## config.mk

```make
export PLATFORM = asap7
export DESIGN_NAME = keypad_emulator_flat
export DESIGN_NICKNAME = d
export VERILOG_FILES = /design/src/rtl/keypad_pkg.sv /design/src/rtl/keypad_emulator_if.sv /design/src/rtl/key_fifo.sv /design/src/rtl/keypad_emulator.sv /design/src/flat_wrapper.sv
export SDC_FILE = /design/constraint.sdc
export NUM_CORES = 1
export LEC_CHECK = 0
export BUFFER_PORTS_ARGS = -buffer_cell BUFx2_ASAP7_75t_R
export CAP_MARGIN = 20
export CORE_MARGIN = 1
export CORE_UTILIZATION = 25
export CORNER = BC
export DETAILED_ROUTE_END_ITERATION = 16
export PLACE_DENSITY = 0.53
export SKIP_LAST_GASP = 1
export SLEW_MARGIN = 10
export SYNTH_ARGS = -nofsm -noshare
export SYNTH_HDL_FRONTEND = slang
export SYNTH_SLANG_ARGS = --single-unit
```

## constraint.sdc

```tcl
# times in ps, capacitances in fF
create_clock -name CLOCK_50 -period 300 [get_ports CLOCK_50]
set_input_delay 90 -clock CLOCK_50 [delete_from_list [all_inputs] [get_ports CLOCK_50]]
set_output_delay 90 -clock CLOCK_50 [all_outputs]
set_load 5 [all_outputs]
```

## src/rtl/keypad_pkg.sv

```systemverilog
// Shared keypad definitions: key-code to matrix position map and emulator FSM states.
// The row/column tables are indexed by hex key code and reused by the scanner side.
package keypad_pkg;

    localparam logic [1:0] ST_IDLE  = 2'd0;
    localparam logic [1:0] ST_PRESS = 2'd1;
    localparam logic [1:0] ST_GAP   = 2'd2;

    // Entry n gives the row/column bit for key code n (bit 3 = top row / leftmost column).
    localparam logic [1:0] KEY_ROW [16] = '{
        2'd0, 2'd3, 2'd3, 2'd3, 2'd2, 2'd2, 2'd2, 2'd1,
        2'd1, 2'd1, 2'd3, 2'd2, 2'd1, 2'd0, 2'd0, 2'd0
    };

    localparam logic [1:0] KEY_COL [16] = '{
        2'd2, 2'd3, 2'd2, 2'd1, 2'd3, 2'd2, 2'd1, 2'd3,
        2'd2, 2'd1, 2'd0, 2'd0, 2'd0, 2'd0, 2'd3, 2'd1
    };

endpackage

```

## src/rtl/keypad_emulator_if.sv

```systemverilog
// Valid/ready key-code handshake into the keypad emulator.
interface keypad_emulator_if;
    logic [3:0] key_code;
    logic       key_valid;
    logic       key_ready;

    modport master (output key_code, output key_valid, input key_ready);
    modport slave  (input key_code, input key_valid, output key_ready);
endinterface

```

## src/rtl/key_fifo.sv

```systemverilog
// Small synchronous FIFO for 4-bit key codes; pointers carry an extra wrap bit.
module key_fifo #(
    parameter int DEPTH = 4
) (
    input  logic       clk,
    input  logic       rst_n,
    input  logic       push,
    input  logic [3:0] din,
    input  logic       pop,
    output logic [3:0] dout,
    output logic       full,
    output logic       empty
);
    localparam int AW = $clog2(DEPTH);

    logic [3:0]  mem [DEPTH];
    logic [AW:0] wr_ptr;
    logic [AW:0] rd_ptr;
    logic        do_push;
    logic        do_pop;

    assign full    = (wr_ptr[AW] != rd_ptr[AW]) && (wr_ptr[AW-1:0] == rd_ptr[AW-1:0]);
    assign empty   = (wr_ptr == rd_ptr);
    assign do_push = push && !full;
    assign do_pop  = pop && !empty;
    assign dout    = mem[rd_ptr[AW-1:0]];

    always_ff @(posedge clk) begin
        if (do_push)
            mem[wr_ptr[AW-1:0]] <= din;
    end

    always_ff @(posedge clk or negedge rst_n) begin
        if (!rst_n) begin
            wr_ptr <= '0;
            rd_ptr <= '0;
        end else begin
            if (do_push)
                wr_ptr <= wr_ptr + 1'b1;
            if (do_pop)
                rd_ptr <= rd_ptr + 1'b1;
        end
    end
endmodule

```

## src/rtl/keypad_emulator.sv

```systemverilog
// Responder-side 4x4 keypad model: queued key codes are pressed for HOLD_CYCLES, then released
// for GAP_CYCLES; row lines follow the scanner's column drive combinationally like a real switch.
module keypad_emulator
    import keypad_pkg::*;
#(
    parameter int HOLD_CYCLES = 2000,
    parameter int GAP_CYCLES  = 1000,
    parameter int FIFO_DEPTH  = 4
) (
    input  logic              CLOCK_50,
    input  logic              reset_n,
    keypad_emulator_if.slave  key_if,
    input  logic [3:0]        columns,
    output logic [3:0]        rows,
    output logic              pressed,
    output logic [3:0]        cur_key,
    output logic [7:0]        press_count
);
    localparam int CNT_MAX = (HOLD_CYCLES > GAP_CYCLES) ? HOLD_CYCLES : GAP_CYCLES;
    localparam int CW      = (CNT_MAX > 1) ? $clog2(CNT_MAX) : 1;
    localparam logic [CW-1:0] HOLD_LOAD = CW'(HOLD_CYCLES - 1);
    localparam logic [CW-1:0] GAP_LOAD  = CW'(GAP_CYCLES - 1);

    logic [1:0]    state;
    logic [CW-1:0] cnt;
    logic [3:0]    head;
    logic          full;
    logic          empty;
    logic          pop;

    assign key_if.key_ready = !full;
    assign pop = (state == ST_IDLE) && !empty;

    key_fifo #(.DEPTH(FIFO_DEPTH)) u_fifo (
        .clk   (CLOCK_50),
        .rst_n (reset_n),
        .push  (key_if.key_valid),
        .din   (key_if.key_code),
        .pop   (pop),
        .dout  (head),
        .full  (full),
        .empty (empty)
    );

    always_ff @(posedge CLOCK_50 or negedge reset_n) begin
        if (!reset_n) begin
            state       <= ST_IDLE;
            cnt         <= '0;
            pressed     <= 1'b0;
            cur_key     <= '0;
            press_count <= '0;
        end else begin
            case (state)
                ST_IDLE: begin
                    if (!empty) begin
                        cur_key <= head;
                        cnt     <= HOLD_LOAD;
                        pressed <= 1'b1;
                        state   <= ST_PRESS;
                    end
                end
                ST_PRESS: begin
                    if (cnt == '0) begin
                        pressed     <= 1'b0;
                        press_count <= press_count + 8'd1;
                        cnt         <= GAP_LOAD;
                        state       <= ST_GAP;
                    end else begin
                        cnt <= cnt - 1'b1;
                    end
                end
                ST_GAP: begin
                    if (cnt == '0)
                        state <= ST_IDLE;
                    else
                        cnt <= cnt - 1'b1;
                end
                default: state <= ST_IDLE;
            endcase
        end
    end

    // Only the held key's own column can pull its row low, even with several columns driven.
    always_comb begin
        rows = '1;
        if (pressed && !columns[KEY_COL[cur_key]])
            rows[KEY_ROW[cur_key]] = 1'b0;
    end
endmodule

```

## src/flat_wrapper.sv

```systemverilog
// flat-port wrapper written by rule: the top's interface ports become plain ports
module keypad_emulator_flat import keypad_pkg::*;
#(
    parameter int HOLD_CYCLES = 2000,
    parameter int GAP_CYCLES  = 1000,
    parameter int FIFO_DEPTH  = 4
)
  (CLOCK_50, reset_n, columns, rows, pressed, cur_key, press_count, key_if_key_code, key_if_key_valid, key_if_key_ready);
  keypad_emulator_if key_if_i ();
  input  logic CLOCK_50;
  input  logic reset_n;
  input  logic [3:0] columns;
  output logic [3:0] rows;
  output logic pressed;
  output logic [3:0] cur_key;
  output logic [7:0] press_count;
  input wire logic [$bits(key_if_i.key_code)-1:0] key_if_key_code;
  input wire logic [$bits(key_if_i.key_valid)-1:0] key_if_key_valid;
  output wire logic [$bits(key_if_i.key_ready)-1:0] key_if_key_ready;
  assign key_if_i.key_code = key_if_key_code;
  assign key_if_i.key_valid = key_if_key_valid;
  assign key_if_key_ready = key_if_i.key_ready;
  keypad_emulator #(.HOLD_CYCLES(HOLD_CYCLES), .GAP_CYCLES(GAP_CYCLES), .FIFO_DEPTH(FIFO_DEPTH)) u_core (.CLOCK_50(CLOCK_50), .reset_n(reset_n), .key_if(key_if_i), .columns(columns), .rows(rows), .pressed(pressed), .cur_key(cur_key), .press_count(press_count));
endmodule
```

**Word-level counts from Yosys, hierarchy flattened**

Memories as Yosys holds them, arrays and structs flattened. A register that Yosys moved wholly into a read port is not among the register bits.
Cells that the tools add are included.

- Bits in read-only memories: 64
- Register bits after elaboration: 28
- Output and inout port bits: 18
- Word-level logic and storage cells: 70
- Input port bits: 11
- Memories: 3
- Memory bits (writable): 16

Memories:

| memory | words | width | rd ports | clocked after Yosys merged registers in | wr ports | line | RTL |
|---|---|---|---|---|---|---|---|
| (no name shown) | 16 | 2 | 1 | 0 | 0 | keypad_emulator.sv:87 | `rows[KEY_ROW[cur_key]] = 1'b0;` |
| (no name shown) | 16 | 2 | 1 | 0 | 0 | keypad_emulator.sv:86 | `if (pressed && !columns[KEY_COL[cur_key]])` |
| u_core.u_fifo.mem | 4 | 4 | 1 | 1 | 1 | key_fifo.sv:16 | `logic [3:0] mem [DEPTH];` |

- Mux-type cells: 22
- Bitwise logic cells: 3
- $lt $le $gt $ge: 4
- $add $sub $neg: 4
- Equal/unequal tests: 9
- Reductions and logical operators: 19

Operators with widths:

| cell | number |
|---|---|
| $mux W11 | 3 |
| $pmux W11 S3 | 1 |
| $mux W2 | 7 |
| $logic_not A11 Y1 | 1 |
| $sub A11 B1 Y11 const B | 1 |
| $reduce_and A3 Y1 | 3 |
| $add A8 B1 Y8 const B | 1 |
| $add A3 B1 Y3 const B | 2 |
| $logic_and A1 B1 Y1 | 6 |
| $lt A2 B3 Y1 const B | 2 |
| $mux W1 | 6 |
| $pmux W2 S3 | 1 |
| $ge A5 B5 Y1 const B | 1 |
| $not A4 Y5 | 1 |
| $logic_not A1 Y1 | 4 |
| $mux W4 | 1 |
| $ne A2 B1 Y1 const B | 2 |
| $ne A2 B2 Y1 const B | 2 |
| $not A4 Y4 | 1 |
| $reduce_and A2 Y1 | 2 |
| $eq A3 B3 Y1 | 1 |
| $reduce_bool A3 Y1 | 1 |
| $bmux W1 S2 | 1 |
| $demux W1 S2 | 1 |
| 9 further kinds | 9 |

**Logic depth before layout (Yosys ltp)**

Gate-level depths: netlist of run 1.

- Depth after elaboration: 10
- Depth in mapped cells: 7
- Gate-level depth less buffers: 5

**By module**

Synthesis of run 1 repeated with hierarchy kept, for this count alone.

- Cell total of the unflattened synthesis: 313
- Area total of the unflattened synthesis: 42.238 um^2

By module, submodules not included:

| module | sequential area each (um^2) | area each (um^2) | cells each | times used |
|---|---|---|---|---|
| keypad_emulator | 9.856 | 24.917 | 183 | 1 |
| key_fifo | 6.940 | 17.321 | 130 | 1 |

**Worst setup path after synthesis of run 1**

No wires, ideal clock.

- Path kind: input port to output port
- From: in columns[2]
- To: out rows[0]
- Buffers on the path: 0
- Slack: 23.4 ps
- Stages: 4
- Required time: 210.0 ps
- Arrival time: 186.6 ps
- Cells stage by stage: OA211x2 > OR3x1 > OA31x2 > OR3x1

- Cells in the longest elaborated chain, start to end: 5

RTL lines:

| item | line | RTL |
|---|---|---|
| start, declared | flat_wrapper.sv:12 | `input logic [3:0] columns;` |
| $bmux W1 S2 | keypad_emulator.sv:86 |  |
| $mux W1 (not written as such) | keypad_emulator.sv:86 |  |
| $logic_not A1 Y1 | keypad_emulator.sv:86 |  |
| $logic_and A1 B1 Y1 | keypad_emulator.sv:86 |  |
| $mux W4 | keypad_emulator.sv:86 |  |
| end, declared | flat_wrapper.sv:13 | `output logic [3:0] rows;` |

Every way passes these cells. The select of a mux whose other input is x is not followed.

**Worst setup path after layout of run 1**

- From: reg u_core.cur_key[1], read port of u_core.u_fifo.mem
- To: out rows[0]

- Cells in the longest elaborated chain, start to end: 10
- Elaborated cells between the ends (all ways): 18
- Classes of those cells: 2 x order compare; 9 x mux; 2 x bitwise; 3 x reduce/logical; 2 x memory

RTL lines:

| item | line | RTL |
|---|---|---|
| start, declared | keypad_emulator.sv:16 | `output logic [3:0] cur_key,` |
| $not A4 Y5 (not written as such) * | keypad_emulator.sv:86, keypad_emulator.sv:87 |  |
| $mem_v2 Z16 W2 | - |  |
| $mux W2 (not written as such) (2 in series) | keypad_emulator.sv:87 |  |
| $lt A2 B3 Y1 (not written as such) or $ge A2 B1 Y1 (tied branches) | keypad_emulator.sv:87 |  |
| $logic_and A1 B1 Y1 (not written as such) | keypad_emulator.sv:87 |  |
| $mux W1 (not written as such) | keypad_emulator.sv:87 |  |
| $demux W1 S2 | keypad_emulator.sv:87 |  |
| $not A4 Y4 (no line) | - |  |
| $mux W4 * | keypad_emulator.sv:86 |  |

Every way passes the cells marked *; elsewhere a longest branch is shown, timed or not. The select of a mux whose other input is x is not followed.

==> results of run 1 <==
==> power groups by stage <==
stage	Clock, W	Combinational, W	Sequential [W]
2_1_floorplan	0	0.000200	0.000331
3_3_place_gp	0	0.000202	0.000342
3_5_place_dp	0	0.000204	0.000342
4_1_cts	0.000126	0.000205	0.000335
5_1_grt	0.000132	0.000216	0.000338
6_report	0.000122	0.000205	0.000334
==> logic make-up (layout without fill, tap and decap cells) <==
logic type,count (synthesis),in the layout,share of synthesized area [%]
simple gates,97,97,23.6
compound gates,68,68,18.9
buf+inv,54,88,7.63
flops,48,48,41.6
xor+xnor,20,20,8.10
other cells,1,32,0.108
==> state kept, by name, indices dropped and copies added (netlist names) <==
name and flops:
u_core.u_fifo.wr_ptr 3, u_core.press_count 8, u_core.state 2, u_core.pressed 1, u_core.cur_key 4, u_core.cnt 11
u_core.u_fifo.mem 16, u_core.u_fifo.rd_ptr 3
==> layout by cell type (no fill, tap or decap), types with 2 or more instances in the layout <==
| master | n |
|---|---|
| INVx1 | 37 |
| DFFASRHQNx1 | 32 |
| TIEHIx1 | 32 |
| AO21x1 | 25 |
| BUFx2 | 25 |
| NOR2x1 | 19 |
| AND3x1 | 17 |
| OR3x1 | 17 |
| BUFx3 | 17 |
| DFFHQNx1 | 16 |
| NAND2x1 | 13 |
| OA211x2 | 12 |
| OA21x2 | 9 |
| XNOR2x2 | 9 |
| XOR2x2 | 7 |
| AND2x2 | 6 |
| AND4x1 | 5 |
| AOI21x1 | 5 |
| OAI21x1 | 5 |
| BUFx4 | 5 |
| OR2x2 | 4 |
| NAND3x1 | 3 |
| OR4x1 | 3 |
| XNOR2x1 | 3 |
| AND2x4 | 2 |
| OA31x2 | 2 |
| AO221x1 | 2 |
| AOI22x1 | 2 |
| AND5x1 | 2 |
| AOI211x1 | 2 |
| BUFx6f | 2 |
==> layout make-up <==
cell class | instances | share of cell area, %
Clock buffer | 6 | 1.24
Clock inverter | 1 | 0.154
Inverter | 38 | 3.55
Multi-Input combinational cell | 185 | 43.4
Sequential cell | 48 | 35.6
Tap cell | 92 | 5.68
Tie cell | 32 | 2.96
Timing Repair Buffer | 43 | 7.47
==> per-stage QoR <==
stage	total power [W]	TNS, ps	hold slack (ps)
CTS	0.000665	-25.7	35.9
detailed placement	0.000546	-0.358	35.6
finish	0.000661	-22.7	36.0
global placement	0.000544	0	35.3
floorplan	0.000532	0	34.6
global route	0.000686	-55.4	37.6
==> how the worst max path moves through the flow <==
stage,from,endpoint,slack (ps)
floorplan,columns[2],rows[0],23
global placement,columns[2],rows[0],1
detailed placement,columns[2],rows[0],-0.4
CTS,u_core.cur_key[1],rows[0],-7
global route,u_core.cur_key[2],rows[0],-14
finish,u_core.cur_key[1],rows[0],-7
==> worst max-delay path, stage by stage, from the launching register on <==
cell and delay [ps]:
DFFASRHQNx1 45, BUFx3 19, XOR2x2 26, OR3x1 13
AOI21x1 8, OR3x1 23, OR3x1 22, BUFx3 17
==> metal layers <==
metal  global-route usage (%)  vias to the layer above
M7                          0                        -
M4                       1.75                       13
M6                          0                        0
M2                       9.66                     1510
M3                       8.03                      104
M1                          -                     1067
M5                      0.950                        0
==> repair_timing <==
item	in CTS	in global routing
setup buffers	11	2
endpoints found under the setup margin	4	4
endpoints found under the hold margin	0	0
cloned	0	0
pin swaps	7	4
resized for setup	6	0
==> key figures, run 1 <==
Place
  – Final GP Congestion: 0.543
  – Setup Slack @ Placement: -0.358 ps
  – Post-DP HPWL: 521 µm
  – # port buffers: 28
  – Post-DP Area: 45.2 µm²
  – Placed instance count: 425

Finish
  – Final #Nets: 364
  – Final Cell Area: 47.2 µm²
  – Antenna Cells: 0
  – # fillers: 723
  – Layout Utilization: 30.1%
  – Ratio of cells with drive above 1 in the final layout: 30.3%
  – Area of the multi-input gates: 20.5 µm²
  – Area grow syn2layout: 17.1%
  – Reg area: 16.8 µm²
  – Layout Cells excl Fill: 445

Clock tree
  – Worst skew pair latency: 43 ps
  – Hold-fix buffers, CTS: 0
  – Root buffer cell: BUFx4
  – CTS sink count: 48
  – Clk slew on worst S/H paths: 19 ps
  – Htree depth: 2
  – CTS Buf Count: 5
  – TritonCTS clock tree: done
  – Maximum root-to-sink buffer count: 2

Worst setup path
  – Startpoint types: flop
  – Worst Reg-to-Reg Cells: 5
  – Critical Path Fanout Max: 4
  – Reg2reg start: u_core.u_fifo.wr_ptr[1]
  – Setup CP Type: flop to output port
  – Worst r2r dst: u_core.u_fifo.rd_ptr[2]
  – Worst Path Arrival: 217 ps
  – R2r setup slk: 82 ps
  – Crit path capture type: output port
  – Worst EP required: 210 ps

Detailed routing
  – Drt drc: 0
  – Routed wire length: 716 µm
  – First-pass DRT Iterations: 4
  – Wire per inst: 1.61 µm
  – Via count of the routed design: 2,694
  – Via density: 6.05
  – DR top layer: M5
  – Wire length on M3: 332 µm
  – DRT iter0 DRCs: 91
  – M4 routed WL: 60 µm
  – Final antenna-violating net count: 0
  – WL M2: 311 µm

Yosys
  – Yosys top cell by area: DFFASRHQNx1
  – Yosys warnings: 1
  – Post-synth top cells: 38 x INVx1, 32 x DFFASRHQNx1, 25 x AO21x1
  – Mapped Area: 40.3 µm²
  – Register area share after synthesis: 41.6%
  – Ranking of synthesized cells by area: DFFASRHQNx1 30%, DFFHQNx1 12%, AO21x1 5.4%
  – Mean Syn Cell Area: 0.140 µm²
  – Primary FF master, synth: DFFASRHQNx1
  – Post-Syn Instances: 288
  – Count leader, synth: INVx1
  – Flops & latches, synth: 48
  – Async SR Flop Fraction: 66.7%
  – Synth top area share: 30.1%
  – Synth cell types: 42

Run status
  – Status: finished, violations left
  – Violated checks: negative setup slack

Power
  – Leak: 27.6 nW
  – Peak VDD IR: 3120 µV
  – Logic pwr share: 31.0%
  – Sequential power share: 50.6%
  – P_int: 0.000445 W
  – Pwr Density: 14,000 mW/mm²
  – Switching power total: 0.000216 W
  – Part of the power in the clock network: 18.5%
  – Switching Fraction: 32.7%

STA
  – Hold Fails Final Rpt: 0
  – # setup viols final: 4
  – Tmin final: 307 ps
  – Worst Tran Pin Value: 110 ps
  – Final period util: 102%
  – Final Max Tran Viols: 0
  – Rel. slew slack: 65.5%
  – RSZ-0062 raised after global routing: yes
  – Worst Clk Skew: 2.31 ps
  – Fmax achieved: 3260 MHz
  – Final setup margin: -6.92 ps

Die
  – Core Rows: 46
  – Die height: 14.7 µm
  – Core Region: 157 µm²
  – Die X: 14.7 µm
  – Die ar.: 216 µm²
  – Num ports: 29
  – Starting density of the core: 25.7%

Worst hold path
  – HP Start: u_core.u_fifo.mem[1][1]
  – Hold EP: u_core.u_fifo.mem[1][1]
  – Worst min-delay path class: flop to flop
  – Hold depth: 1

GRT
  – Total global routing overflow: 0
  – Overall Global Routing Usage: 4.18%
  – Vias in the first global route: 2,492
  – Largest net degree at the start of global routing: 33
  – First-pass GRT wire length: 1170 µm

Flow run
  – MaxCap Viol Count: 0
No activity file was read; power rests on OpenSTA's default activity.
==> inputs of run 2 (changes only) <==
- CTS_BUF_LIST: unset -> BUFx8_ASAP7_75t_R
==> key figures, run 2 (synthesized netlist as in run 1, its figures left out) <==
Worst setup path
  – Slowest-stage cell, CP: DFFASRHQNx1 (unchanged)
  – Worst Path Arrival: 209 ps (was 217 ps)
  – Worst EP required: 210 ps (about the same)
  – Crit path capture type: output port (unchanged)
  – Critical Path Max Stage Delay: 56 ps (was 45 ps)
  – Setup CP Type: flop to output port (unchanged)
  – Critical Path Fanout Max: 5 (was 4)
  – Crit-path cells: BUFx3, AO21x1, AO21x1, OR3x1, OR3x1, BUFx3 (was BUFx3, XOR2x2, OR3x1, AOI21x1, OR3x1, OR3x1, BUFx3)
  – Startpoint types: flop (unchanged)

STA
  – Final period util: 99.7% (was 102%)
  – Fmax achieved: 3340 MHz (was 3260 MHz)
  – Worst Tran Pin Value: 109 ps (was 110 ps)
  – Final Max Tran Viols: 0 (unchanged)
  – Tmin final: 299 ps (was 307 ps)
  – Rel. slew slack: 66.0% (was 65.5%)
  – Worst hold slack: 36.1 ps (was 36.0 ps)
  – Hold Fails Final Rpt: 0 (unchanged)
  – RSZ-0062 raised after global routing: yes (unchanged)
  – Worst Clk Skew: 2.49 ps (was 2.31 ps)
  – # setup viols final: 0 (was 4)

GRT
  – M4 Use GR: 1.75% (unchanged)
  – Overall Global Routing Usage: 4.18% (unchanged)
  – First-pass GRT wire length: 1170 µm (about the same)
  – Total global routing overflow: 0 (unchanged)
  – Largest net degree at the start of global routing: 33 (unchanged)
  – M2 Use GR: 9.77% (was 9.66%)
  – GRT Max-Usage Layer: M2 (unchanged)
  – M3 Usage GRT: 7.90% (was 8.03%)
  – Vias in the first global route: 2,487 (was 2,492)

Clock tree
  – Clk slew on worst S/H paths: 13 ps (was 19 ps)
  – CTS sink count: 48 (unchanged)
  – Worst skew pair latency: 38 ps (was 43 ps)
  – Maximum root-to-sink buffer count: 2 (unchanged)
  – TritonCTS clock tree: done (unchanged)
  – CTS Buf Count: 5 (unchanged)
  – Root buffer cell: BUFx8 (was BUFx4)
  – Htree depth: 2 (unchanged)
  – Hold-fix buffers, CTS: 0 (unchanged)

Die
  – Core Rows: 46 (unchanged)
  – Core Region: 157 µm² (unchanged)
  – Die ar.: 216 µm² (unchanged)
  – Die height: 14.7 µm (unchanged)
  – Die X: 14.7 µm (unchanged)
  – Num ports: 29 (unchanged)
  – Starting density of the core: 25.7% (unchanged)

Finish
  – Commonest non-fill, non-tap cell in the layout: INVx1 (unchanged)
  – Ratio of cells with drive above 1 in the final layout: 30.0% (was 30.3%)
  – Final #Nets: 364 (unchanged)
  – Most frequent cells in the layout: 38 x INVx1, 32 x DFFASRHQNx1, 32 x TIEHIx1 (was 37 x INVx1, 32 x DFFASRHQNx1, 32 x TIEHIx1)
  – Number of flip-flops in the largest register: 16 (unchanged)
  – Layout Cells excl Fill: 445 (unchanged)
  – Layout Utilization: 30.3% (was 30.1%)
  – Antenna Cells: 0 (unchanged)
  – Area grow syn2layout: 17.9% (was 17.1%)

Detailed routing
  – DRT iter0 DRCs: 90 (was 91)
  – Drt drc: 0 (unchanged)
  – Final antenna-violating net count: 0 (unchanged)
  – Via density: 6.09 (was 6.05)
  – Routed wire length: 715 µm (was 716 µm)
  – Via count of the routed design: 2,708 (was 2,694)
  – First-pass DRT Iterations: 3 (was 4)
  – Wire per inst: 1.61 µm (about the same)

Power
  – Leak: 28.0 nW (was 27.6 nW)
  – Pwr Total: 0.000697 W (was 0.000661 W)
  – Pwr Density: 14,700 mW/mm² (was 14,000 mW/mm²)
  – Peak VDD IR: 3300 µV (was 3120 µV)

Place
  – Placed instance count: 425 (unchanged)
  – Final GP Congestion: 0.543 (unchanged)
  – # port buffers: 28 (unchanged)
  – Post-DP HPWL: 521 µm (unchanged)

Run status
  – Status: completed (was finished, violations left)

Flow run
  – MaxCap Viol Count: 0 (unchanged)

Worst hold path
  – Worst min-delay path class: flop to flop (unchanged)
-- run 2: path summary, 6_finish.rpt --
check / from / end / slack [ps] / cells past startpoint
worst min-delay path: u_core.u_fifo.mem[1][1] / u_core.u_fifo.mem[1][1] / 36 / 1
max in group asynchronous: reset_n / u_core.press_count[1] / 209 / 1
worst min register to register: u_core.u_fifo.mem[1][1] / u_core.u_fifo.mem[1][1] / 36 / 1
worst max register to register: u_core.u_fifo.wr_ptr[1] / u_core.u_fifo.rd_ptr[2] / 83 / 5
min in group asynchronous: reset_n / u_core.u_fifo.wr_ptr[2] / 68 / 1
worst max-delay path: u_core.cur_key[2] / rows[2] / 0.9 / 6
-- run 2: repair_timing --
item,CTS,global route
pin swaps,4,4
setup endpoints to repair,4,4
setup buffers,10,3
gates resized for setup,6,0
-- run 2: per-stage QoR --
step / cell area [µm²] / setup WS, ps / TNS [ps]
after floorplan: 41.7 / 23.4 / 0
after global placement: 45.2 / 1.46 / 0
after detailed placement: 45.2 / -0.358 / -0.358
after CTS: 47.3 / -0.210 / -0.210
after global routing: 47.5 / -5.14 / -18.2
final: 47.5 / 0.928 / 0
-- run 2: power breakdown --
group	switching, W	total, W	internal (W)
combinational	0.0000933	0.000204	0.000111
clock	0.0000784	0.000157	0.0000783
sequential	0.0000467	0.000336	0.000289
total	0.000218	0.000697	0.000479
-- run 2: final cells by class --
cell class / instances / area, µm²
Multi-Input combinational cell: 185 / 20.5
Sequential cell: 48 / 16.8
Clock buffer: 5 / 0.875
Timing Repair Buffer: 43 / 3.53
Tie cell: 32 / 1.40
Clock inverter: 2 / 0.117
Inverter: 38 / 1.68
Tap cell: 92 / 2.68
Fill cell: 725 / 109
-- run 2: routing by layer --
layer | wire length (µm) | vias to the layer above | share of wire [%]
M3 | 331 | 116 | 46
M1 | - | 1067 | -
M2 | 310 | 1512 | 43
M5 | 11 | 0 | 1.5
M7 | 0 | - | 0
M6 | 0 | 0 | 0
M4 | 62 | 13 | 8.7
-- run 2: critical path, delay by kind of cell (launching register included) --
kind,cells,cell delay [ps]
AOI/OAI and AO/OA,2,34
buffers and inverters,2,38
DFF,1,56
and+or+nand+nor,2,44
==> inputs of run 3 (changes only) <==
- CORE_UTILIZATION: 25 -> 55
- PLACE_DENSITY: 0.53 -> 0.87
==> key figures, run 3 (synthesized netlist as in run 1, its figures left out) <==
STA
  – # setup viols final: 4 (was 0)
  – RSZ-0062 raised after global routing: yes (unchanged)
  – Worst Clk Skew: 2.69 ps (was 2.49 ps)
  – Setup TNS: -17.5 ps (was 0 ps)
  – Final setup margin: -4.82 ps (was 0.928 ps)
  – Rel. slew slack: 64.9% (was 66.0%)
  – Worst hold slack: 36.4 ps (was 36.1 ps)
  – Hold Fails Final Rpt: 0 (unchanged)
  – Tmin final: 305 ps (was 299 ps)
  – Final period util: 102% (was 99.7%)
  – Final Max Tran Viols: 0 (unchanged)
  – Worst Tran Pin Value: 112 ps (was 109 ps)
  – Fmax achieved: 3280 MHz (was 3340 MHz)

Worst setup path
  – Setup crit start: u_core.cur_key[2] (unchanged)
  – R2r setup slk: 78 ps (was 83 ps)
  – Worst r2r dst: u_core.u_fifo.rd_ptr[2] (unchanged)
  – Critical Path Fanout Max: 6 (was 5)
  – Worst path top cell family by delay: flip-flops (unchanged)
  – Setup CP Type: flop to output port (unchanged)
  – Crit path capture type: output port (unchanged)
  – CP bufs+invs: 1 (was 2)
  – Crit-path cells: XOR2x2, AND3x1, AO21x1, OR3x1, OR3x1, BUFx3 (was BUFx3, AO21x1, AO21x1, OR3x1, OR3x1, BUFx3)
  – Worst EP required: 210 ps (about the same)
  – Most frequent CP cell: OR3x1
  – Worst Setup EP: rows[2] (unchanged)
  – Slowest-stage cell, CP: DFFASRHQNx1 (unchanged)
  – Critical Path Max Stage Delay: 58 ps (was 56 ps)
  – Reg2reg start: u_core.u_fifo.rd_ptr[0] (was u_core.u_fifo.wr_ptr[1])
  – Startpoint types: flop (unchanged)
  – Worst Path Arrival: 215 ps (was 209 ps)
  – WP depth: 6 (unchanged)
  – Worst Reg-to-Reg Cells: 5 (unchanged)

Die
  – Die X: 10.6 µm (was 14.7 µm)
  – Core Region: 71.4 µm² (was 157 µm²)
  – Die ar.: 112 µm² (was 216 µm²)
  – Core Rows: 31 (was 46)
  – Die height: 10.6 µm (was 14.7 µm)
  – Starting density of the core: 56.5% (was 25.7%)
  – Num ports: 29 (unchanged)

Detailed routing
  – M4 routed WL: 58 µm (was 62 µm)
  – Wire per inst: 1.56 µm (was 1.61 µm)
  – WL M2: 233 µm (was 310 µm)
  – Via count of the routed design: 2,682 (was 2,708)
  – First-pass DRT Iterations: 4 (was 3)
  – Via density: 6.53 (was 6.09)
  – DR top layer: M5 (unchanged)
  – DRT iter0 DRCs: 45 (was 90)
  – Final antenna-violating net count: 0 (unchanged)
  – Routed wire length: 642 µm (was 715 µm)
  – Drt drc: 0 (unchanged)
  – Wire length on M3: 336 µm (was 331 µm)

Clock tree
  – Htree depth: 2 (unchanged)
  – CTS Buf Count: 5 (unchanged)
  – Hold-fix buffers, CTS: 0 (unchanged)
  – Root buffer cell: BUFx8 (unchanged)
  – Clk slew on worst S/H paths: 14 ps (was 13 ps)
  – TritonCTS clock tree: done (unchanged)
  – CTS sink count: 48 (unchanged)
  – Worst skew pair latency: 38 ps (about the same)
  – Maximum root-to-sink buffer count: 2 (unchanged)

GRT
  – Largest net degree at the start of global routing: 33 (unchanged)
  – Overall Global Routing Usage: 7.37% (was 4.18%)
  – Total global routing overflow: 0 (unchanged)
  – First-pass GRT wire length: 1090 µm (was 1170 µm)
  – Vias in the first global route: 2,529 (was 2,487)

Place
  – Placed instance count: 395 (was 425)
  – Post-DP HPWL: 480 µm (was 521 µm)
  – Final GP Congestion: 0.522 (was 0.543)
  – # port buffers: 28 (unchanged)

Flow run
  – MaxCap Viol Count: 0 (unchanged)

Finish
  – Final #Nets: 359 (was 364)
  – Layout Utilization: 64.8% (was 30.3%)
  – # fillers: 370 (was 725)
  – Number of flip-flops in the largest register: 16 (unchanged)
  – Most frequent cells in the layout: 38 x INVx1, 32 x DFFASRHQNx1, 32 x TIEHIx1 (unchanged)
  – Ratio of cells with drive above 1 in the final layout: 29.2% (was 30.0%)
  – Area grow syn2layout: 14.8% (was 17.9%)
  – Layout Cells excl Fill: 411 (was 445)
  – Commonest non-fill, non-tap cell in the layout: INVx1 (unchanged)
  – Antenna Cells: 0 (unchanged)

Run status
  – Violated checks: negative setup slack
  – Status: finished, violations left (was completed)

Power
  – Peak VDD IR: 4330 µV (was 3300 µV)
  – Leak: 27.5 nW (was 28.0 nW)
  – Pwr Density: 15,300 mW/mm² (was 14,700 mW/mm²)

Worst hold path
  – Worst min-delay path class: flop to flop (unchanged)
-- run 3: how the worst min path moves through the flow --
stage	startpoint	endpoint	depth (start not counted)
2_1_floorplan	u_core.u_fifo.mem[1][1]	u_core.u_fifo.mem[1][1]	1
3_3_place_gp	u_core.u_fifo.mem[1][1]	u_core.u_fifo.mem[1][1]	1
3_5_place_dp	u_core.u_fifo.mem[1][1]	u_core.u_fifo.mem[1][1]	1
4_1_cts	u_core.u_fifo.mem[1][1]	u_core.u_fifo.mem[1][1]	1
5_1_grt	u_core.u_fifo.mem[1][1]	u_core.u_fifo.mem[1][1]	1
6_report	u_core.u_fifo.mem[1][1]	u_core.u_fifo.mem[1][1]	1
-- run 3: area by class of cell --
class	instances	area, µm²	area share [%]
tie cells	32	1.40	3.02
well taps	62	1.81	3.91
clock buffers	5	0.875	1.89
repair buffers	38	3.09	6.68
flip-flops and latches	48	16.8	36.3
inverters	38	1.66	3.59
multi-input cells	185	20.4	44.1
clock inverters	3	0.233	0.504
-- run 3: stage by stage --
step           area (µm²)  setup WS (ps)  power, W
3_3_place_gp         44.3           2.22  0.000541
4_1_cts              46.1          -4.98  0.000709
5_1_grt              46.3          -10.9  0.000730
2_1_floorplan        41.7           23.4  0.000532
6_report             46.3          -4.82  0.000707
3_5_place_dp         44.3        -0.0386  0.000546
-- run 3: timing repair --
action                                 in CTS  in global routing
setup buffers                               7                  1
pin swaps                                   1                  5
cloned                                      0                  0
setup endpoints to repair                   4                  4
resized for setup                           4                  1
endpoints found under the hold margin       0                  0
-- run 3: per-layer routing --
metal | vias to the layer above | global-route usage (%)
M3 | 129 | 15.7
M1 | 1058 | -
M7 | - | 0
M4 | 18 | 1.90
M6 | 0 | 0
M2 | 1477 | 16.0
M5 | 0 | 2.17
-- run 3: where the power goes --
group	switching, W	internal (W)
clock	0.0000842	0.0000813
sequential	0.0000473	0.000289
combinational	0.0000939	0.000111
